This run uses the IHP SG13G2 PDK with a modified .lib file. The gates' delay, capacitance and power values were changed, so the results differ from those of the original IHP SG13G2. The other PDK files (.lef, .gds, wire RC) are unchanged.

## src/rtl/pipe_hazard_ctrl.sv

```systemverilog
// pipe_hazard_ctrl: central sequencer for the 5-stage pipeline.
// Drives the write-enable, flush and bubble controls for the PC, IF/ID, ID/EX, EX/MEM and
// MEM/WB registers. It resolves load-use hazards, taken-branch squashes and variable-latency
// data-memory handshakes. A timeout state freezes the pipeline when the data memory hangs.
//
// Ports:
//   Clk, Rst_n            clock (rising edge), asynchronous active-low reset
//   ID_rs/ID_rt/ID_useRt  source registers of the instruction in ID
//   EX_Mem2R/EX_rfWeSel   load flag and destination register of the instruction in EX
//   MEM_memReq, dm_ready  data-memory access in MEM and its completion
//   branch_taken          EX resolved a taken branch/jump
//   err_clr               leaves MEM_ERR and retries the access
//   dm_req                data-memory request strobe
//   *_we/*_flush          pipeline register load enables and clears
//   MEMWB_bubble          MEM/WB captures a NOP
//   mem_err               memory timeout flag
//   stall_cycles          saturating count of cycles with PC_we = 0
//   flush_count           saturating count of honoured branch flushes
//
// Optional build macro: HZD_PERF_CNT_EN builds the performance counters. Without it,
// stall_cycles and flush_count are tied to zero.

module pipe_hazard_ctrl #(
  parameter int unsigned MEM_TIMEOUT = 15,
  parameter int unsigned CNT_W       = 16
) (
  input  logic             Clk,
  input  logic             Rst_n,
  input  logic [4:0]       ID_rs,
  input  logic [4:0]       ID_rt,
  input  logic             ID_useRt,
  input  logic             EX_Mem2R,
  input  logic [4:0]       EX_rfWeSel,
  input  logic             MEM_memReq,
  input  logic             dm_ready,
  input  logic             branch_taken,
  input  logic             err_clr,
  output logic             dm_req,
  output logic             PC_we,
  output logic             IFID_we,
  output logic             IFID_flush,
  output logic             IDEX_we,
  output logic             IDEX_flush,
  output logic             EXMEM_we,
  output logic             MEMWB_we,
  output logic             MEMWB_bubble,
  output logic             mem_err,
  output logic [CNT_W-1:0] stall_cycles,
  output logic [CNT_W-1:0] flush_count
);

  typedef enum logic [1:0] {StRun, StMemWait, StMemErr} state_e;

  state_e     state_q, state_d;
  logic [7:0] wait_q, wait_d;
  logic       mem_stall;
  logic       load_use;

  always_ff @(posedge Clk or negedge Rst_n) begin
    if (!Rst_n) begin
      state_q <= StRun;
      wait_q  <= 8'd0;
    end else begin
      state_q <= state_d;
      wait_q  <= wait_d;
    end
  end

  always_comb begin
    mem_stall = MEM_memReq & ~dm_ready;
    load_use  = EX_Mem2R & (EX_rfWeSel != 5'd0) &
                ((EX_rfWeSel == ID_rs) | (ID_useRt & (EX_rfWeSel == ID_rt)));

    state_d = state_q;
    wait_d  = wait_q;

    unique case (state_q)
      StRun: begin
        if (mem_stall) begin
          state_d = StMemWait;
          wait_d  = 8'd1;
        end
      end
      StMemWait: begin
        if (!MEM_memReq || dm_ready) begin
          state_d = StRun;
          wait_d  = 8'd0;
        end else if (wait_q == 8'(MEM_TIMEOUT)) begin
          state_d = StMemErr;
        end else begin
          wait_d = wait_q + 8'd1;
        end
      end
      StMemErr: begin
        if (err_clr) begin
          state_d = StRun;
          wait_d  = 8'd0;
        end
      end
      default: begin
        state_d = StRun;
        wait_d  = 8'd0;
      end
    endcase
  end

  always_comb begin
    // Normal flow is the default; each hazard class overrides what it must.
    dm_req       = MEM_memReq;
    PC_we        = 1'b1;
    IFID_we      = 1'b1;
    IFID_flush   = 1'b0;
    IDEX_we      = 1'b1;
    IDEX_flush   = 1'b0;
    EXMEM_we     = 1'b1;
    MEMWB_we     = 1'b1;
    MEMWB_bubble = 1'b0;
    mem_err      = 1'b0;

    if (state_q == StMemErr) begin
      dm_req   = 1'b0;
      PC_we    = 1'b0;
      IFID_we  = 1'b0;
      IDEX_we  = 1'b0;
      EXMEM_we = 1'b0;
      MEMWB_we = 1'b0;
      mem_err  = 1'b1;
    end else if (mem_stall) begin
      // Freeze everything up to EX/MEM; WB drains with a bubble. Branch and load-use are
      // re-evaluated once the access completes since EX/ID contents are held.
      PC_we        = 1'b0;
      IFID_we      = 1'b0;
      IDEX_we      = 1'b0;
      EXMEM_we     = 1'b0;
      MEMWB_bubble = 1'b1;
    end else if (branch_taken) begin
      // Squashing ID also kills any load-use hazard of that instruction.
      IFID_flush = 1'b1;
      IDEX_flush = 1'b1;
    end else if (load_use) begin
      PC_we      = 1'b0;
      IFID_we    = 1'b0;
      IDEX_flush = 1'b1;
    end

    // Hold the reset values regardless of inputs while reset is asserted.
    if (!Rst_n) begin
      dm_req       = 1'b0;
      PC_we        = 1'b1;
      IFID_we      = 1'b1;
      IFID_flush   = 1'b0;
      IDEX_we      = 1'b1;
      IDEX_flush   = 1'b0;
      EXMEM_we     = 1'b1;
      MEMWB_we     = 1'b1;
      MEMWB_bubble = 1'b0;
      mem_err      = 1'b0;
    end
  end

`ifdef HZD_PERF_CNT_EN
  logic [CNT_W-1:0] stall_q, flush_q;

  always_ff @(posedge Clk or negedge Rst_n) begin
    if (!Rst_n) begin
      stall_q <= '0;
      flush_q <= '0;
    end else begin
      if (!PC_we && (stall_q != {CNT_W{1'b1}})) begin
        stall_q <= stall_q + 1'b1;
      end
      if (IFID_flush && (flush_q != {CNT_W{1'b1}})) begin
        flush_q <= flush_q + 1'b1;
      end
    end
  end

  assign stall_cycles = stall_q;
  assign flush_count  = flush_q;
`else
  assign stall_cycles = '0;
  assign flush_count  = '0;
`endif

endmodule

```

## config.mk

```make
export PLATFORM = ihp-sg13g2
export DESIGN_NAME = pipe_hazard_ctrl
export DESIGN_NICKNAME = d
export VERILOG_FILES = /design/src/rtl/pipe_hazard_ctrl.sv
export SDC_FILE = /design/constraint.sdc
export NUM_CORES = 1
export LEC_CHECK = 0
export CAP_MARGIN = 20
export CORE_AREA = 20 20 83 86
export CTS_CLUSTER_SIZE = 6
export DETAILED_ROUTE_END_ITERATION = 8
export DIE_AREA = 0 0 103 106
export DONT_BUFFER_PORTS = 1
export LIB_FILES = /design/modified/sg13g2_stdcell_typ_1p20V_25C.lib
export PLACE_DENSITY_LB_ADDON = 0.25
export SETUP_SLACK_MARGIN = 0.4
export SLEW_MARGIN = 30
export SYNTH_ARGS = -nofsm -noshare
export SYNTH_HDL_FRONTEND = slang
export SYNTH_SLANG_ARGS = --single-unit
```

## constraint.sdc

```tcl
create_clock -name Clk -period 4.5 [get_ports Clk]
set_clock_uncertainty 0.1 [all_clocks]
set_input_delay 0.45 -clock Clk [delete_from_list [all_inputs] [get_ports Clk]]
set_output_delay 0.45 -clock Clk [all_outputs]
set_load 0.02 [all_outputs]
```

## ihp-sg13g2_excerpts/config.mk

```make
# Some lines of ihp-sg13g2/config.mk
# A value set with ?= is a default, which the design's own settings replace.
export DONT_USE_CELLS += \
sg13g2_lgcp_1 \
sg13g2_sighold \
sg13g2_slgcp_1 \
sg13g2_dfrbp_2
export CORE_MARGIN ?= 17.5
export PLACE_DENSITY ?= 0.65
export MIN_ROUTING_LAYER    ?= Metal2
export MAX_ROUTING_LAYER    ?= Metal5
```

## ihp-sg13g2_excerpts/tech.lef

```lef
# Some lines of ihp-sg13g2/lef/sg13g2_tech.lef
LAYER Metal2
  TYPE ROUTING ;
  DIRECTION VERTICAL ;
  PITCH 0.48 ;
  WIDTH 0.20 ;
END Metal2
LAYER Metal3
  TYPE ROUTING ;
  DIRECTION HORIZONTAL ;
  PITCH 0.42 ;
  WIDTH 0.20 ;
END Metal3
LAYER Metal4
  TYPE ROUTING ;
  DIRECTION VERTICAL ;
  PITCH 0.48 ;
  WIDTH 0.20 ;
END Metal4
LAYER Metal5
  TYPE ROUTING ;
  DIRECTION HORIZONTAL ;
  PITCH 0.42 ;
  WIDTH 0.20 ;
END Metal5
# Some lines of ihp-sg13g2/lef/sg13g2_stdcell.lef
SITE CoreSite
  CLASS CORE ;
  SIZE 0.48 BY 3.78 ;
END CoreSite
```

## ihp-sg13g2_excerpts/setRC.tcl

```tcl
# Some lines of ihp-sg13g2/setRC.tcl
# Resistance in kohm and capacitance in pF, per um of wire. Final timing uses extracted values instead.
set_layer_rc -layer Metal2 -resistance 2.53519E-03 -capacitance 1.69121E-04
set_layer_rc -layer Metal3 -resistance 1.54329E-03 -capacitance 1.82832E-04
set_layer_rc -layer Metal4 -resistance 6.31424E-04 -capacitance 1.66454E-04
set_layer_rc -layer Metal5 -resistance 6.84051E-04 -capacitance 8.57431E-05
set_wire_rc -signal -resistance 2.07259E-03 -capacitance 1.73072E-04
set_wire_rc -clock -resistance 2.48603E-03 -capacitance 1.44812E-04
```

## ihp-sg13g2_excerpts/modified/cells.lib

```liberty
/* modified .lib: these are not the original PDK's values */
/* An excerpt, not the whole library; the values are the modified ones that the flow read. Cells:
   for some kinds of gate, the type with the most instances after synthesis of run 1. Some cells of
   the worst setup path after synthesis of run 1 are included. Delay tables are given for some arcs
   of that path, cut to the rows and columns near its slews and loads. Of an arc's conditions, only
   those that set its delay on the path are kept. Further tables are examples, with their first few
   index points only. Other cells, attributes and tables are omitted. */
/* /design/modified/sg13g2_stdcell_typ_1p20V_25C.lib (modified) */
library (sg13g2_stdcell_typ_1p20V_25C) {
  delay_model : table_lookup;
  capacitive_load_unit (1,pf);
  leakage_power_unit : "1pW";
  time_unit : "1ns";
  voltage_unit : "1V";
  nom_voltage : 1.2;
  power_lut_template (POWER_7x7ds1) {
    variable_1 : input_transition_time;
    variable_2 : total_output_net_capacitance;
  }
  lu_table_template (TIMING_DELAY_7x7ds1) {
    variable_1 : input_net_transition;
    variable_2 : total_output_net_capacitance;
  }
  power_lut_template (passive_POWER_7x1ds1) {
    variable_1 : input_transition_time;
  }
  cell (sg13g2_a21oi_1) {
    area : 9.072;
    cell_leakage_power : 81.2787;
    pin (Y) {
      direction : "output";
      function : "!((A1*A2)+B1)";
      timing () {
        related_pin : "B1";
        timing_sense : negative_unate;
        timing_type : combinational;
        when : "(A1 * !A2)";
        cell_fall (TIMING_DELAY_7x7ds1) {
          index_1 ("0.0966, 0.174, 0.3294, 0.6408");
          index_2 ("0.001, 0.0234");
          values ( \
            "0.0519772, 0.142217", \
            "0.065658, 0.182922", \
            "0.083265, 0.243972", \
            "0.106551, 0.333479" \
          );
        }
      }
    }
    pin (A1) {
      direction : "input";
      capacitance : 0.00358656;
      rise_capacitance : 0.00355324;
      fall_capacitance : 0.00361988;
    }
    pin (A2) {
      direction : "input";
      capacitance : 0.00362889;
      rise_capacitance : 0.00368403;
      fall_capacitance : 0.00357376;
    }
    pin (B1) {
      direction : "input";
      capacitance : 0.00342517;
      rise_capacitance : 0.00350907;
      fall_capacitance : 0.00334127;
    }
  }
  cell (sg13g2_a22oi_1) {
    area : 10.8486;
    pin (Y) {
      direction : "output";
      function : "!((A1*A2)+(B1*B2))";
      timing () {
        related_pin : "B1";
        timing_sense : negative_unate;
        timing_type : combinational;
        when : "(A1 * !A2)";
        cell_fall (TIMING_DELAY_7x7ds1) {
          index_1 ("0.174, 0.3294");
          index_2 ("0.001, 0.0234");
          values ( \
            "0.0952845, 0.2376", \
            "0.120305, 0.298664" \
          );
        }
      }
    }
    pin (A1) {
      direction : "input";
      capacitance : 0.0036933;
      rise_capacitance : 0.00366588;
      fall_capacitance : 0.00372071;
    }
    pin (A2) {
      direction : "input";
      capacitance : 0.00368387;
      rise_capacitance : 0.003745;
      fall_capacitance : 0.00362275;
    }
    pin (B1) {
      direction : "input";
      capacitance : 0.00361507;
      rise_capacitance : 0.00377831;
      fall_capacitance : 0.00345183;
    }
    pin (B2) {
      direction : "input";
      capacitance : 0.00358831;
      rise_capacitance : 0.00366376;
      fall_capacitance : 0.00351288;
    }
  }
  cell (sg13g2_and2_1) {
    area : 9.072;
    cell_leakage_power : 103.208;
    pin (X) {
      direction : "output";
      function : "(A*B)";
      timing () {
        related_pin : "A";
        timing_sense : positive_unate;
        timing_type : combinational;
        cell_rise (TIMING_DELAY_7x7ds1) {
          index_1 ("0.0186, 0.0966, 0.174");
          index_2 ("0.001, 0.0234");
          values ( \
            "0.0875127, 0.178308", \
            "0.130003, 0.222083", \
            "0.157887, 0.251057" \
          );
        }
      }
    }
    pin (A) {
      direction : "input";
      capacitance : 0.00289852;
      rise_capacitance : 0.00290058;
      fall_capacitance : 0.00289644;
    }
    pin (B) {
      direction : "input";
      capacitance : 0.00289118;
      rise_capacitance : 0.00295203;
      fall_capacitance : 0.00283032;
    }
  }
  cell (sg13g2_buf_1) {
    area : 7.2576;
    cell_leakage_power : 99.2853;
    pin (X) {
      direction : "output";
      function : "A";
      timing () {
        related_pin : "A";
        timing_sense : positive_unate;
        timing_type : combinational;
        cell_fall (TIMING_DELAY_7x7ds1) {
          index_1 ("0.0966, 0.174, 0.3294");
          index_2 ("0.001, 0.0234");
          values ( \
            "0.100868, 0.16772", \
            "0.124397, 0.192888", \
            "0.156615, 0.229615" \
          );
        }
      }
      internal_power () {
        related_pin : "A";
        rise_power (POWER_7x7ds1) {
          index_1 ("0.0186, 0.0966, 0.174");
          index_2 ("0.001, 0.0234, 0.039");
          values ( \
            "0.00582871, 0.00624691, 0.00623617", \
            "0.00555191, 0.00589469, 0.00597303", \
            "0.00559066, 0.00584212, 0.00585091" \
          );
        }
      }
    }
    pin (A) {
      direction : "input";
      capacitance : 0.00210495;
      rise_capacitance : 0.00213224;
      fall_capacitance : 0.00207767;
    }
  }
  cell (sg13g2_dfrbpq_1) {
    area : 48.9888;
    cell_leakage_power : 571.778;
    pin (Q) {
      direction : "output";
      function : "IQ";
      timing () {
        related_pin : "CLK";
        timing_sense : non_unate;
        timing_type : rising_edge;
        cell_rise (TIMING_DELAY_7x7ds1) {
          index_1 ("0.0186, 0.0966, 0.174");
          index_2 ("0.001, 0.0234, 0.039");
          values ( \
            "0.217274, 0.307963, 0.368172", \
            "0.269497, 0.360986, 0.421356", \
            "0.305177, 0.396498, 0.456853" \
          );
        }
      }
    }
    pin (CLK) {
      direction : "input";
      capacitance : 0.0034898;
      rise_capacitance : 0.00374138;
      fall_capacitance : 0.00319628;
      internal_power () {
        rise_power (passive_POWER_7x1ds1) {
          index_1 ("0.0186, 0.0966, 0.174");
          values ( \
            "0.0115991, 0.0111935, 0.0112212" \
          );
        }
      }
    }
    pin (D) {
      direction : "input";
      capacitance : 0.00178872;
      rise_capacitance : 0.00177601;
      fall_capacitance : 0.00180145;
    }
    pin (RESET_B) {
      direction : "input";
      capacitance : 0.00640919;
      rise_capacitance : 0.0064217;
      fall_capacitance : 0.00639876;
    }
    ff (IQ,IQN) {
      clear : "RESET_B'";
      clocked_on : "CLK";
      next_state : "D";
    }
  }
  cell (sg13g2_inv_1) {
    area : 5.4432;
    cell_leakage_power : 65.5233;
    pin (Y) {
      direction : "output";
      function : "!(A)";
      timing () {
        related_pin : "A";
        timing_sense : negative_unate;
        timing_type : combinational;
        cell_rise (TIMING_DELAY_7x7ds1) {
          index_1 ("0.0186, 0.0966, 0.174");
          index_2 ("0.001, 0.0234");
          values ( \
            "0.0296132, 0.122252", \
            "0.0573601, 0.183426", \
            "0.0712214, 0.231883" \
          );
        }
      }
    }
    pin (A) {
      direction : "input";
      capacitance : 0.0025807;
      rise_capacitance : 0.00262728;
      fall_capacitance : 0.00253414;
    }
  }
  cell (sg13g2_nand3_1) {
    area : 9.072;
    cell_leakage_power : 95.9033;
    pin (Y) {
      direction : "output";
      function : "!(A*B*C)";
      timing () {
        related_pin : "A";
        timing_sense : negative_unate;
        timing_type : combinational;
        cell_rise (TIMING_DELAY_7x7ds1) {
          index_1 ("0.0186, 0.0966");
          index_2 ("0.001, 0.0234");
          values ( \
            "0.0379155, 0.132293", \
            "0.0729554, 0.195905" \
          );
        }
      }
    }
    pin (A) {
      direction : "input";
      capacitance : 0.0024766;
      rise_capacitance : 0.00250754;
      fall_capacitance : 0.00244567;
    }
    pin (B) {
      direction : "input";
      capacitance : 0.00258816;
      rise_capacitance : 0.00267882;
      fall_capacitance : 0.0024975;
    }
    pin (C) {
      direction : "input";
      capacitance : 0.00256209;
      rise_capacitance : 0.00266621;
      fall_capacitance : 0.00245796;
    }
  }
  cell (sg13g2_nor2_1) {
    area : 7.2576;
    cell_leakage_power : 48.9249;
    pin (Y) {
      direction : "output";
      function : "!(A+B)";
    }
    pin (A) {
      direction : "input";
      capacitance : 0.00392248;
      rise_capacitance : 0.00388571;
      fall_capacitance : 0.00395924;
    }
    pin (B) {
      direction : "input";
      capacitance : 0.00376559;
      rise_capacitance : 0.00386067;
      fall_capacitance : 0.00367049;
    }
  }
  cell (sg13g2_nor4_1) {
    area : 10.8864;
    pin (Y) {
      direction : "output";
      function : "!(A+B+C+D)";
      timing () {
        related_pin : "A";
        timing_sense : negative_unate;
        timing_type : combinational;
        cell_rise (TIMING_DELAY_7x7ds1) {
          index_1 ("0.0186, 0.0966");
          index_2 ("0.001, 0.0234");
          values ( \
            "0.166853, 0.550947", \
            "0.203272, 0.588489" \
          );
        }
      }
      timing () {
        related_pin : "C";
        timing_sense : negative_unate;
        timing_type : combinational;
        cell_rise (TIMING_DELAY_7x7ds1) {
          index_1 ("0.0966, 0.174");
          index_2 ("0.001, 0.0234, 0.039");
          values ( \
            "0.175055, 0.562157, 0.827041", \
            "0.199508, 0.59741, 0.8625" \
          );
        }
      }
    }
    pin (A) {
      direction : "input";
      capacitance : 0.00385291;
      rise_capacitance : 0.0038086;
      fall_capacitance : 0.00389721;
    }
    pin (B) {
      direction : "input";
      capacitance : 0.00387387;
      rise_capacitance : 0.00386209;
      fall_capacitance : 0.00388563;
    }
    pin (C) {
      direction : "input";
      capacitance : 0.00383431;
      rise_capacitance : 0.00385216;
      fall_capacitance : 0.00381644;
    }
    pin (D) {
      direction : "input";
      capacitance : 0.00365404;
      rise_capacitance : 0.00377255;
      fall_capacitance : 0.00353554;
    }
  }
  cell (sg13g2_o21ai_1) {
    area : 9.072;
    cell_leakage_power : 145.636;
    pin (Y) {
      direction : "output";
      function : "!((A1+A2)*B1)";
      timing () {
        related_pin : "A1";
        timing_sense : negative_unate;
        timing_type : combinational;
        cell_rise (TIMING_DELAY_7x7ds1) {
          index_1 ("0.0186, 0.0966");
          index_2 ("0.001, 0.0234");
          values ( \
            "0.102267, 0.342149", \
            "0.145883, 0.391729" \
          );
        }
      }
    }
    pin (A1) {
      direction : "input";
      capacitance : 0.00374242;
      rise_capacitance : 0.00384524;
      fall_capacitance : 0.0036396;
    }
    pin (A2) {
      direction : "input";
      capacitance : 0.00370807;
      rise_capacitance : 0.00391557;
      fall_capacitance : 0.00350056;
    }
    pin (B1) {
      direction : "input";
      capacitance : 0.00356269;
      rise_capacitance : 0.00366258;
      fall_capacitance : 0.0034628;
    }
  }
  cell (sg13g2_or4_1) {
    area : 14.5152;
    cell_leakage_power : 137.761;
    pin (X) {
      direction : "output";
      function : "(A+B+C+D)";
      timing () {
        related_pin : "A";
        timing_sense : positive_unate;
        timing_type : combinational;
        cell_rise (TIMING_DELAY_7x7ds1) {
          index_1 ("0.0186, 0.0966");
          index_2 ("0.001, 0.0234");
          values ( \
            "0.0614705, 0.124844", \
            "0.100673, 0.163907" \
          );
        }
      }
    }
    pin (A) {
      direction : "input";
      capacitance : 0.00300191;
      rise_capacitance : 0.00301718;
      fall_capacitance : 0.00298663;
    }
    pin (B) {
      direction : "input";
      capacitance : 0.00289669;
      rise_capacitance : 0.00293741;
      fall_capacitance : 0.00285599;
    }
    pin (C) {
      direction : "input";
      capacitance : 0.00285869;
      rise_capacitance : 0.00291783;
      fall_capacitance : 0.00279957;
    }
    pin (D) {
      direction : "input";
      capacitance : 0.00276346;
      rise_capacitance : 0.00288442;
      fall_capacitance : 0.00264249;
    }
  }
  cell (sg13g2_tielo) {
    area : 7.2576;
    cell_leakage_power : 29.5025;
    pin (L_LO) {
      direction : "output";
      function : "0";
    }
  }
  cell (sg13g2_xor2_1) {
    area : 14.5152;
    cell_leakage_power : 186.665;
    pin (X) {
      direction : "output";
      function : "(A^B)";
      timing () {
        related_pin : "A";
        timing_sense : positive_unate;
        timing_type : combinational;
        when : "!B";
        cell_fall (TIMING_DELAY_7x7ds1) {
          index_1 ("0.0186, 0.0966");
          index_2 ("0.001, 0.0234, 0.039");
          values ( \
            "0.127979, 0.217817, 0.269522", \
            "0.17021, 0.261528, 0.31349" \
          );
        }
      }
      internal_power () {
        related_pin : "B";
        rise_power (POWER_7x7ds1) {
          index_1 ("0.0186, 0.0966");
          index_2 ("0.001, 0.0234, 0.039");
          values ( \
            "0.0062341, 0.00586677, 0.00567686", \
            "0.00562273, 0.00557403, 0.00545133" \
          );
        }
      }
    }
    pin (A) {
      direction : "input";
      capacitance : 0.0074114;
      rise_capacitance : 0.00749961;
      fall_capacitance : 0.00732318;
    }
    pin (B) {
      direction : "input";
      capacitance : 0.00662494;
      rise_capacitance : 0.00672963;
      fall_capacitance : 0.00652024;
    }
  }
}
```

(results with the modified .lib)
# == After elaboration in Yosys (flattened, before gate mapping) ==
# Index checks and enable logic that the tools add are counted.
# totals
regBits,10
latch_bits,0
ramBits,0
mem_bits_ro,0
inputBits,23
out_inout_bits,42
word_cells,60
n_memories,0
# op_classes
addsub,1
multipliers,0
div_mod_pow,0
order_cmp,0
eq_ne,9
n_shift,0
mux,36
bitwise,6
n_reduce_logical,6
# op_table
op,n
two-way mux 8 bit,4
two-way mux 1 bit,26
one-hot mux 8 bit (3 select lines),1
== test 5 bit,2
adder 8 x 1 -> 8 bit (second input constant),1
== test 8 x 4 -> 1 bit (second input constant),1
two-way mux 2 bit,4
inequality test 3 bit (second input constant),2
one-hot mux 2 bit (3 select lines),1
AND reduction 3 bit,2
nonzero test 5 bit,1
AND 1 bit,4
inequality test 2 bit (second input constant),2
== test 2 x 1 -> 1 bit (second input constant),1
== test 2 bit (second input constant),1
logical NOT 2 bit,1
logical NOT 1 bit,1
logical OR 1 bit,1
inverter 1 bit,1
bitwise OR 1 bit,1

# == Depth between registers and ports, before layout ==
# Gate-level depths: netlist of run 1.
# logic_depth
depth_word,9
depth_mapped,6
mapped_depth_nobuf,5

# == Worst setup path before layout of run 1 ==
# No wires, ideal clock.
# synth_path
path_type,in2out
startpoint,in EX_rfWeSel[0]
endpoint,out PC_we
t_arrival_ns,1.538
required_time_ns,3.950
slack_ns,2.412
stages,6
path_buffers,1
path_cell_list,xor2_1 -> nor4_1 -> a22oi_1 -> nor4_1 -> a21oi_1 -> buf_1
# synth_via
elab_chain_cells,9
elab_cells_between_ends,12
classes_between,2 x eq/ne; 5 x mux; 4 x bitwise; 1 x reduce/logical
# synth_lines
item,line_no,text
start: declaration,33,"input logic [4:0] EX_rfWeSel,"
== test 5 bit,72,((EX_rfWeSel == ID_rs) | (ID_useRt & (EX_rfWeSel == ID_rt)));
AND 1 bit,72,
bitwise OR 1 bit,72,
AND 1 bit (*),71,load_use = EX_Mem2R & (EX_rfWeSel != 5'd0) &
two-way mux 1 bit (*) (5 in series),-,
end: declaration,39,"output logic PC_we,"
# Every way passes the cells marked *; elsewhere a longest branch is shown, timed or not.

# == Worst setup path in the final report of run 1 ==
# layout_path
startpoint,reg state_q[0]
endpoint,out IDEX_flush
# layout_via
elab_chain_cells,3
# layout_lines
item,line_no,text
start: declaration,54,"state_e state_q, state_d;"
start signal: assignment,61,state_q <= StRun;
start signal: assignment,64,state_q <= state_d;
== test 2 bit,120,if (state_q == StMemErr) begin
two-way mux 1 bit,120,
two-way mux 1 bit,147,if (!Rst_n) begin
end: declaration,43,"output logic IDEX_flush,"
# No other way between the ends.

# == The excerpt's cells in the synthesized netlist of run 1 ==
# synth_cells_by_type
cell_type,n,area_um2
buf_1,34,246.8
xor2_1,17,246.8
nor2_1,13,94.3
dfrbpq_1,10,489.9
a21oi_1,6,54.4
nand3_1,6,54.4
inv_1,5,27.2
and2_1,4,36.3
nor4_1,3,32.7
o21ai_1,2,18.1
or4_1,1,14.5
a22oi_1,1,10.8
tielo,1,7.3
types not in the excerpt (10),17,176.0
all cells,120,1509.5

# == Cell delays on the worst setup path before layout of run 1 ==
# No wires, ideal clock.
# synth_path_start
path_type,in2out
input_arrival_ns,0.4500
# synth_path_arcs
cell_type,pins,edge_in_out,input_slew_ns,load_cap_pF,cell_delay_ns
xor2_1,A->X,fall->fall,0.0000,0.0039,0.1295
nor4_1,A->Y,fall->rise,0.0609,0.0038,0.2343
a22oi_1,B1->Y,rise->fall,0.1861,0.0077,0.1408
nor4_1,C->Y,fall->rise,0.1058,0.0035,0.2215
a21oi_1,B1->Y,rise->fall,0.1847,0.0221,0.1800
buf_1,A->X,fall->fall,0.1723,0.0200,0.1820
# synth_path_end
t_arrival_ns,1.5380
required_time_ns,3.9500
slack_ns,2.4120

(results with the modified .lib)
==> results of run 1 <==
## synthesized netlist by cell type (all sizes together)
cell,number
buf,35
xor2,17
nor2,13
dfrbpq,10
a21oi,6
nand3,6
inv,5
and2,4
nand2,3
nand2b,3
nor3,3
nor4,3
nand4,2
o21ai,2
a21o,1
a22oi,1
and3,1
and4,1
or2,1
or4,1
tielo,1
xnor2,1
## worst register-to-register path, delay by kind of cell (launching register included)
| kind | cells | stage delay [ns] |
|---|---|---|
| AOI/OAI and AO/OA | 1 | 0.46 |
| DFF | 1 | 0.32 |
| xor gates and xnor gates | 1 | 0.23 |
| and+or+nand+nor | 2 | 0.45 |
## metrics by stage
stage | worst slack [ns] | area (um2)
floorplan | 2.41 | 1730
global placement | 2.25 | 1470
detailed placement | 2.20 | 1470
CTS | 2.26 | 1500
global route | 2.15 | 1500
finish | 2.27 | 1500
## state kept, by name (all words and copies together), names as in the netlist
signal	cells
wait_q	8
state_q	2
## metal layers
metal   vias up  wire (um)  global-route usage [%]
Metal1      330          -                       -
Metal2      261       1360                    8.74
Metal3        8       1800                    8.00
Metal4        0         21                       0
Metal5        -          0                       0
## report_power, final
group	switching [uW]	internal, uW
combinational	25.5	8.33
clock	20.2	13.6
sequential	4.34	134
total	50.0	156
## layout make-up
class | count | area share (%)
clock buffer | 3 | 1.81
inverter | 5 | 1.81
multi-input combinational | 69 | 48.2
sequential | 10 | 32.6
tie | 32 | 15.5
## final timing paths
path	startpoint	to	slack, ns	cells after the start
max reg2reg	state_q[1]$_DFFE_PN0P_	wait_q[7]$_DFFE_PN0P_	2.75	4
max in group asynchronous	Rst_n	state_q[1]$_DFFE_PN0P_	3.99	0
min reg2reg	state_q[0]$_DFFE_PN0P_	state_q[0]$_DFFE_PN0P_	0.42	1
min	Rst_n	wait_q[4]$_DFFE_PN0P_	0.28	0
max	state_q[0]$_DFFE_PN0P_	IDEX_flush	2.27	4
min in group Clk	err_clr	state_q[1]$_DFFE_PN0P_	0.35	3
## kinds of logic (layout without fill, tap and decap cells)
group                  Yosys count  count (layout)  synth area share (%)
AND/OR/NAND/NOR                 41              41                  24.3
buffers and inverters           40               8                  19.1
XOR/XNOR                        18              18                  17.3
AO/OA/AOI/OAI                   10              10                  6.37
flip-flops                      10              10                  32.5
other                            1              32                 0.481
==> impl_metrics.py, run 1 <==
metrics = {
    "sta": {
        "fmax_ghz": 0.447,
        "drv_fanout": 0,
        "rsz0062_at_grt": "no",
        "finalWorstPathRequiredPeriod_ns": 2.23,
        "setup_tns_ns": 0,
        "worst_pin_slew_ns": 0.516,
        "setup-violations-final": 0,
        "period_share_pct": 49.7,
        "slew_viol_final": 0,
        "final_hold_viol_count": 0,
        "holdWs_ns": 0.280,
        "slew_headroom_pct": 79.4,
    },
    "clock_tree": {
        "clock_latency_ns": 0.19,
        "cts_tree": "done",
        "clkSlewWorstSetupHoldPaths_ns": 0.08,
        "cts_resized": 0,
        "htree_levels": 1,
        "cts-root-buf": "buf_2",
        "ctsLongestPathBuffers": 2,
        "cts_hold_buf": 0,
        "cts_setup_buffers": 0,
        "cts.sinks": 10,
        "numCtsBuffers": 3,
    },
    "cells_and_area": {
        "seq_area_um2": 490,
        "nFillCells": 245,
        "final_cells": 119,
        "area_growth_pct": -0.601,
        "diodes": 0,
        "layout-drive-gt1-share_pct": 2.52,
        "nets": 144,
        "final_common_cell": "tielo",
        "multi_input_area_um2": 724,
        "final_util_pct": 39.8,
        "final_cell_mix": "tielo, xor2_1, nor2_1, dfrbpq_1",
    },
    "floorplan": {
        "nWellTaps": 0,
        "core_area_um2": 3770,
        "dieWidth_um": 103,
        "io_pins": 65,
        "die_height_um": 106,
        "initial_core_util_pct": 40.0,
        "rows": 16,
        "dieArea_um2": 10900,
    },
    "yosys": {
        "synth_top_area_share_pct": 32.5,
        "synth.largest_area_cell": "dfrbpq_1",
        "syn-cell-area_um2": 1510,
        "yosysUniqueCellTypes": 23,
        "syn_inst": 120,
        "ys_ff_latch": 10,
        "syn_area_per_cell_um2": 12.6,
        "yosysSeqAreaShare_pct": 32.5,
        "yosysWarnings": 1,
        "synth_area_leaders": "dfrbpq_1, buf_1, xor2_1",
    },
    "global_route": {
        "grt_overflow": 0,
        "grt_usage_pct": 4.17,
        "grt_pass1_vias": 663,
        "grt_pass1_wl_um": 4700,
        "grt_max_degree": 16,
        "antenna_found_initial": 0,
    },
    "run_status": {
        "status": "completed",
    },
    "route": {
        "vias": 599,
        "routedWlPerCell_um": 26.7,
        "drt_iter0_markers": 26,
        "vias_per_cell": 5.03,
        "drt_wl_total_um": 3180,
        "drc": 0,
        "dr.pass1.iters": 4,
        "ant_nets": 0,
    },
    "place": {
        "hpwl_um": 2810,
        "place.gp.congestion": 0.632,
        "dpl.cell_count": 116,
        "io_buffers": 0,
    },
    "worst_setup_path": {
        "path_buf_inv": 0,
        "critPathCaptureType": "output port",
        "slowest_delay_ns": 0.41,
        "critical_path_class": "reg -> out",
        "required_ns": 3.95,
        "critical_path.top_delay_family": "simple AND/OR/NAND/NOR gates",
        "crit_slowest_cell": "nor2_1",
        "path_cells": "nand2b_1, nand3_1, nor2_1, or2_1",
        "cp-start-kind": "flop",
        "crit_fanout": 6,
        "arrival_ns": 1.68,
    },
    "flow_run": {
        "maxCapViolations": 0,
    },
    "power_and_ir_drop": {
        "total_power_uw": 206,
        "leakagePower_uw": 0.0801,
        "p_per_area_nw_per_um2": 137,
        "ir_worst_vdd_mv": 0.850,
    },
    "hold_path": {
        "worst_hold_path_type": "in -> async",
    },
}
(Power assumes the default switching activity.)
==> run 2, diff against run 1 <==
Clock period 4.5 ns to 2.1 ns, I/O delays scaled along.
(results with the modified .lib)
==> run 2 against run 1 <==
Via count grew 4.2%. Cell area up 4.5%. Worst setup slack worse by 1.7 ns. Cell count rose by 4.2%. First-iteration DRC count is 46% higher. Flip-flop and latch count unchanged. Sequential share of layout area shrank 1.2 points. Clock power rose by 120%. Critical path depth unchanged.
==> impl_metrics.py, run 2 (synthesis gave the netlist of run 1 again) <==
metrics = {
    "route": {
        "routedWlPerCell_um": 26.6,
        "drt_wl_total_um": 3300,
        "dr.pass1.iters": 4,
        "route.metal4.wl_um": 28,
        "drt_iter0_markers": 38,
        "vias_per_cell": 5.03,
        "ant_nets": 0,
        "drc": 0,
        "vias": 624,
        "wl_metal2_um": 1440,
        "wl_metal3_um": 1820,
    },
    "flow_run": {
        "maxCapViolations": 0,
    },
    "hold_path": {
        "worst_hold_path_type": "in -> async",
    },
    "floorplan": {
        "io_pins": 65,
        "die_height_um": 106,
        "rows": 16,
        "core_area_um2": 3770,
        "dieWidth_um": 103,
        "dieArea_um2": 10900,
        "initial_core_util_pct": 40.0,
        "nWellTaps": 0,
    },
    "clock_tree": {
        "cts_tree": "done",
        "cts.sinks": 10,
        "ctsLongestPathBuffers": 2,
        "clock_latency_ns": 0.20,
        "numCtsBuffers": 3,
        "htree_levels": 1,
        "cts-root-buf": "buf_2",
        "clkSlewWorstSetupHoldPaths_ns": 0.08,
    },
    "worst_setup_path": {
        "critical_path_class": "reg -> out",
        "crit_path_start": "state_q[0]$_DFFE_PN0P_",
        "r2r_start": "wait_q[4]$_DFFE_PN0P_",
        "r2r_cells": 5,
        "cp-start-kind": "flop",
        "crit_fanout": 6,
        "r2r-end": "wait_q[1]$_DFFE_PN0P_",
        "required_ns": 1.79,
        "critPathCaptureType": "output port",
        "arrival_ns": 1.27,
        "ff2ff_setup_slack_ns": 0.54,
    },
    "cells_and_area": {
        "area_growth_pct": 3.85,
        "top_register": "wait_q",
        "reg_top3": "wait_q: 8 flops, state_q: 2 flops",
        "layout-drive-gt1-share_pct": 8.06,
        "final_cell_mix": "tielo, xor2_1, nor2_1, dfrbpq_1, nand3_1",
        "largest_register_ffs": 8,
        "final_common_cell": "tielo",
        "diodes": 0,
        "final_cells": 124,
        "nets": 149,
    },
    "power_and_ir_drop": {
        "pwr-share-seq_pct": 66.3,
        "leakagePower_uw": 0.0789,
        "p_int_uw": 336,
        "clockPowerShare_pct": 16.4,
        "ir_worst_vdd_mv": 1.04,
        "swShare_pct": 24.8,
        "power.switching_uw": 111,
        "p_comb_share_pct": 17.2,
        "p_per_area_nw_per_um2": 285,
    },
    "global_route": {
        "grt_usage_pct": 4.22,
        "grt_max_degree": 16,
        "antenna_found_initial": 0,
        "grt_pass1_vias": 693,
        "grt_most_used_layer": "Metal2",
        "metal4_usage_pct": 0,
        "grt_util_metal3_pct": 8.20,
        "grtUsagemetal2_pct": 8.69,
        "grt_overflow": 0,
        "grt_pass1_wl_um": 4760,
    },
    "sta": {
        "slew_viol_final": 0,
        "setup-violations-final": 0,
        "period_share_pct": 75.3,
        "fmax_ghz": 0.633,
        "final_hold_viol_count": 0,
        "rsz0062_at_grt": "no",
        "setup_ws_ns": 0.519,
        "worst_pin_slew_ns": 0.476,
        "setup_tns_ns": 0,
        "finalWorstPathRequiredPeriod_ns": 1.58,
        "slew_headroom_pct": 81.0,
        "drv_fanout": 0,
    },
    "place": {
        "io_buffers": 0,
        "pre_cts_ws_ns": 0.353,
        "place.gp.congestion": 0.631,
        "hpwl_um": 2810,
        "dpl.cell_count": 119,
    },
    "run_status": {
        "status": "completed",
    },
}
## run 2: changes by cell type in the layout (fill, tap and decap cells not counted), sizes merged
cell,delta
buf,+5
## run 2: worst max path at each step
stage | to | cells past startpoint
finish | IDEX_flush | 4
global route | wait_q[1]$_DFFE_PN0P_ | 5
CTS | wait_q[1]$_DFFE_PN0P_ | 5
detailed placement | wait_q[1]$_DFFE_PN0P_ | 5
global placement | wait_q[7]$_DFFE_PN0P_ | 5
floorplan | wait_q[7]$_DFFE_PN0P_ | 6
## run 2: what timing repair did
action	CTS	global route
setup buffers	2	0
hold buffers	0	0
resized for setup	0	6
setup endpoints to repair	9	13
pin swaps	1	0
## run 2: critical path, stage by stage, from the launching register on
cell and delay (ns):
dfrbpq_2 0.34, nand2b_1 0.17, nand3_1 0.19, nor3_1 0.21, or2_1 0.16
## run 2: power groups by stage
stage / clock network, uW / registers, uW / logic, uW
floorplan: 0 / 299 / 76.0
global placement: 0 / 302 / 69.5
detailed placement: 0 / 302 / 70.1
CTS: 74.9 / 296 / 72.0
global route: 81.9 / 297 / 84.6
finish: 73.5 / 297 / 77.0
## run 2: cell type report
class | count | area [um2]
Timing Repair Buffer | 5 | 38.1
Inverter | 5 | 27.2
Sequential cell | 10 | 494
Fill cell | 241 | 2210
Tie cell | 32 | 232
Multi-Input combinational cell | 69 | 749
Clock buffer | 3 | 27.2
## run 2: metal layers
layer / vias up / share of wire (%)
Metal5: - / 0
Metal3: 6 / 55
Metal4: 0 / 0.85
Metal2: 276 / 44
Metal1: 342 / -
## run 2: metrics by stage
stage          area, um2  total power, uW  hold WS, ns  utilization, %
6_report            1570              447       0.0386            41.5
3_3_place_gp        1500              371        0.253            39.6
4_1_cts             1540              443       0.0392            40.8
3_5_place_dp        1500              372        0.252            39.6
2_1_floorplan       1730              375        0.245               -
5_1_grt             1570              464       0.0238            41.5
==> run 3, diff against run 2 <==
Settings changed: ABC_AREA set to 1.
Clock period 2.1 ns to 1.6 ns, I/O delays scaled along.
(results with the modified .lib)
==> run 3 against run 2 <==
The flow now finishes with violations (setup timing). Cell count up 52%. Flip-flop and latch count stayed put. Largest cell class unchanged. Total power rose by 67%. Utilization grew 14 points. Sequential power grew 41%.
==> impl_metrics.py, run 3 <==
metrics = {
    "sta": {
        "slew_headroom_pct": 90.5,
        "drv_fanout": 0,
        "holdWs_ns": 0.220,
        "setup-violations-final": 1,
        "fmax_ghz": 0.613,
        "period_share_pct": 102,
        "worst_pin_slew_ns": 0.239,
        "final_hold_viol_count": 0,
        "finalWorstPathRequiredPeriod_ns": 1.63,
        "slew_viol_final": 0,
        "rsz0062_at_grt": "yes",
        "setup_ws_ns": -0.0312,
    },
    "clock_tree": {
        "cts.sinks": 10,
        "clkSlewWorstSetupHoldPaths_ns": 0.08,
        "numCtsBuffers": 3,
        "htree_levels": 1,
        "cts_tree": "done",
        "clock_latency_ns": 0.20,
        "ctsLongestPathBuffers": 2,
        "cts-root-buf": "buf_2",
    },
    "place": {
        "placed_area_um2": 1750,
        "io_buffers": 0,
        "place.gp.congestion": 0.585,
        "hpwl_um": 3200,
    },
    "cells_and_area": {
        "largest_register_ffs": 8,
        "top_register": "wait_q",
        "nFillCells": 228,
        "diodes": 0,
        "final_cell_mix": "tielo, nand2_1, buf_1, inv_1",
        "fin_area_um2": 2090,
        "layout-drive-gt1-share_pct": 23.9,
        "reg_top3": "wait_q: 8 flops, state_q: 2 flops",
        "area_growth_pct": 23.9,
        "final_util_pct": 55.3,
        "nets": 213,
        "final_common_cell": "tielo",
    },
    "route": {
        "drt_wl_total_um": 4280,
        "vias_per_cell": 4.73,
        "vias": 889,
        "drc": 0,
        "ant_nets": 0,
        "dr.pass1.iters": 4,
        "routedWlPerCell_um": 22.8,
        "drt_iter0_markers": 65,
    },
    "yosys": {
        "synth.most_common_cell": "buf_1",
        "synth_common_cells": "buf_1, nand2_1, inv_1, dfrbpq_1, nor2_1",
        "synth_area_leaders": "dfrbpq_1, buf_1, nand2_1",
        "syn_inst": 156,
        "synth_top_area_share_pct": 29.1,
        "syn_area_per_cell_um2": 10.8,
        "synth.largest_area_cell": "dfrbpq_1",
        "yosysWarnings": 1,
        "yosysUniqueCellTypes": 24,
        "syn-cell-area_um2": 1680,
        "yosysSeqAreaShare_pct": 29.1,
        "ys_ff_latch": 10,
        "ys.flop_type": "dfrbpq_1",
    },
    "power_and_ir_drop": {
        "leakagePower_uw": 0.0704,
        "ir_worst_vdd_mv": 7.39,
        "p_per_area_nw_per_um2": 359,
    },
    "floorplan": {
        "die_height_um": 106,
        "initial_core_util_pct": 44.6,
        "io_pins": 65,
        "nWellTaps": 0,
        "rows": 16,
        "dieArea_um2": 10900,
        "core_area_um2": 3770,
        "dieWidth_um": 103,
    },
    "global_route": {
        "antenna_found_initial": 0,
        "grt_max_degree": 11,
        "grt_pass1_vias": 876,
        "grt_overflow": 0,
        "grt_usage_pct": 5.13,
        "grt_pass1_wl_um": 6070,
    },
    "run_status": {
        "status": "finished, violations left",
        "violations": "setup timing",
    },
    "worst_setup_path": {
        "arrival_ns": 1.54,
        "cp-start-kind": "flop",
        "critical_path_class": "reg -> reg",
        "crit_fanout": 3,
        "required_ns": 1.51,
        "critPathCaptureType": "flop",
    },
    "hold_path": {
        "worst_hold_path_type": "in -> reg",
    },
    "flow_run": {
        "maxCapViolations": 0,
    },
}
run 3: cell count changes after synthesis, moves of 5 or more:
cell	previous run	this run
inv_1	5	21
nand2_1	3	31
o21ai_1	2	7
xnor2_1	1	8
xor2_1	17	0
run 3: final timing paths:
kind                                             from                     end  slack, ns  depth (start not counted)
worst max-delay path            wait_q[1]$_DFFE_PN0P_   wait_q[4]$_DFFE_PN0P_      -0.03                          9
worst min-delay path                          err_clr  state_q[0]$_DFFE_PN0P_       0.22                          4
worst max register to register  wait_q[1]$_DFFE_PN0P_   wait_q[4]$_DFFE_PN0P_      -0.03                          9
worst min register to register  wait_q[5]$_DFFE_PN0P_   wait_q[5]$_DFFE_PN0P_       0.38                          1
max in group asynchronous                       Rst_n   wait_q[0]$_DFFE_PN0P_       0.55                          2
min in group asynchronous                       Rst_n   wait_q[6]$_DFFE_PN0P_       0.55                          1
run 3: what timing repair did:
| action | CTS | global route |
|---|---|---|
| hold buffers | 2 | 0 |
| gates resized for setup | 24 | 9 |
| endpoints found under the setup margin | 20 | 28 |
| pin swaps | 9 | 11 |
| setup buffers | 12 | 9 |
| endpoints found under the hold margin | 11 | 0 |
| gates cloned | 0 | 0 |
run 3: per-stage QoR:
| stage | cells | TNS (ns) | worst slack, ns | power [uW] |
|---|---|---|---|---|
| after global placement | 161 | 0 | 0.116 | 582 |
| after floorplan | 187 | 0 | 0.0718 | 563 |
| after detailed placement | 161 | 0 | 0.00513 | 589 |
| final | 188 | -0.0312 | -0.0312 | 749 |
| after global routing | 188 | -0.340 | -0.160 | 785 |
| after CTS | 178 | 0 | 0.0834 | 726 |
run 3: cell families (layout without fill, tap and decap cells):
kind of cell    Yosys count  after routing  share of synthesized area, %
buf+inv                  57             58                          22.5
simple gates             66             66                          33.2
compound gates           14             14                          7.86
other cells               1             32                         0.431
xor+xnor                  8              8                          6.90
flops                    10             10                          29.1
run 3: layer usage:
layer	up-vias	wire (um)	share of wire, %	global-route usage [%]
Metal4	0	152	3.6	0
Metal3	30	1690	40	7.57
Metal5	-	0	0	0
Metal1	492	-	-	-
Metal2	367	2430	57	13.9
run 3: layout make-up:
type / count / area [um2] / area share [%]
repair buffers: 32 / 290 / 13.9
tie cells: 32 / 232 / 11.1
flip-flops and latches: 10 / 503 / 24.1
clock buffers: 3 / 27.2 / 1.30
multi-input cells: 88 / 875 / 41.9
inverters: 23 / 160 / 7.65
run 3: where the power goes:
part	internal [uW]	switching [uW]	total, uW
clock	38.3	59.0	97.3
combinational	82.9	148	231
sequential	405	15.7	420
total	526	223	749
run 3: worst max-delay path, cell delays in order (launching register included):
cell and delay [ns]:
dfrbpq_2 0.29, nand4_1 0.20, buf_2 0.16, buf_1 0.08, buf_1 0.08, buf_1 0.08
buf_2 0.09, nand2_2 0.05, nand3_1 0.13, o21ai_1 0.19
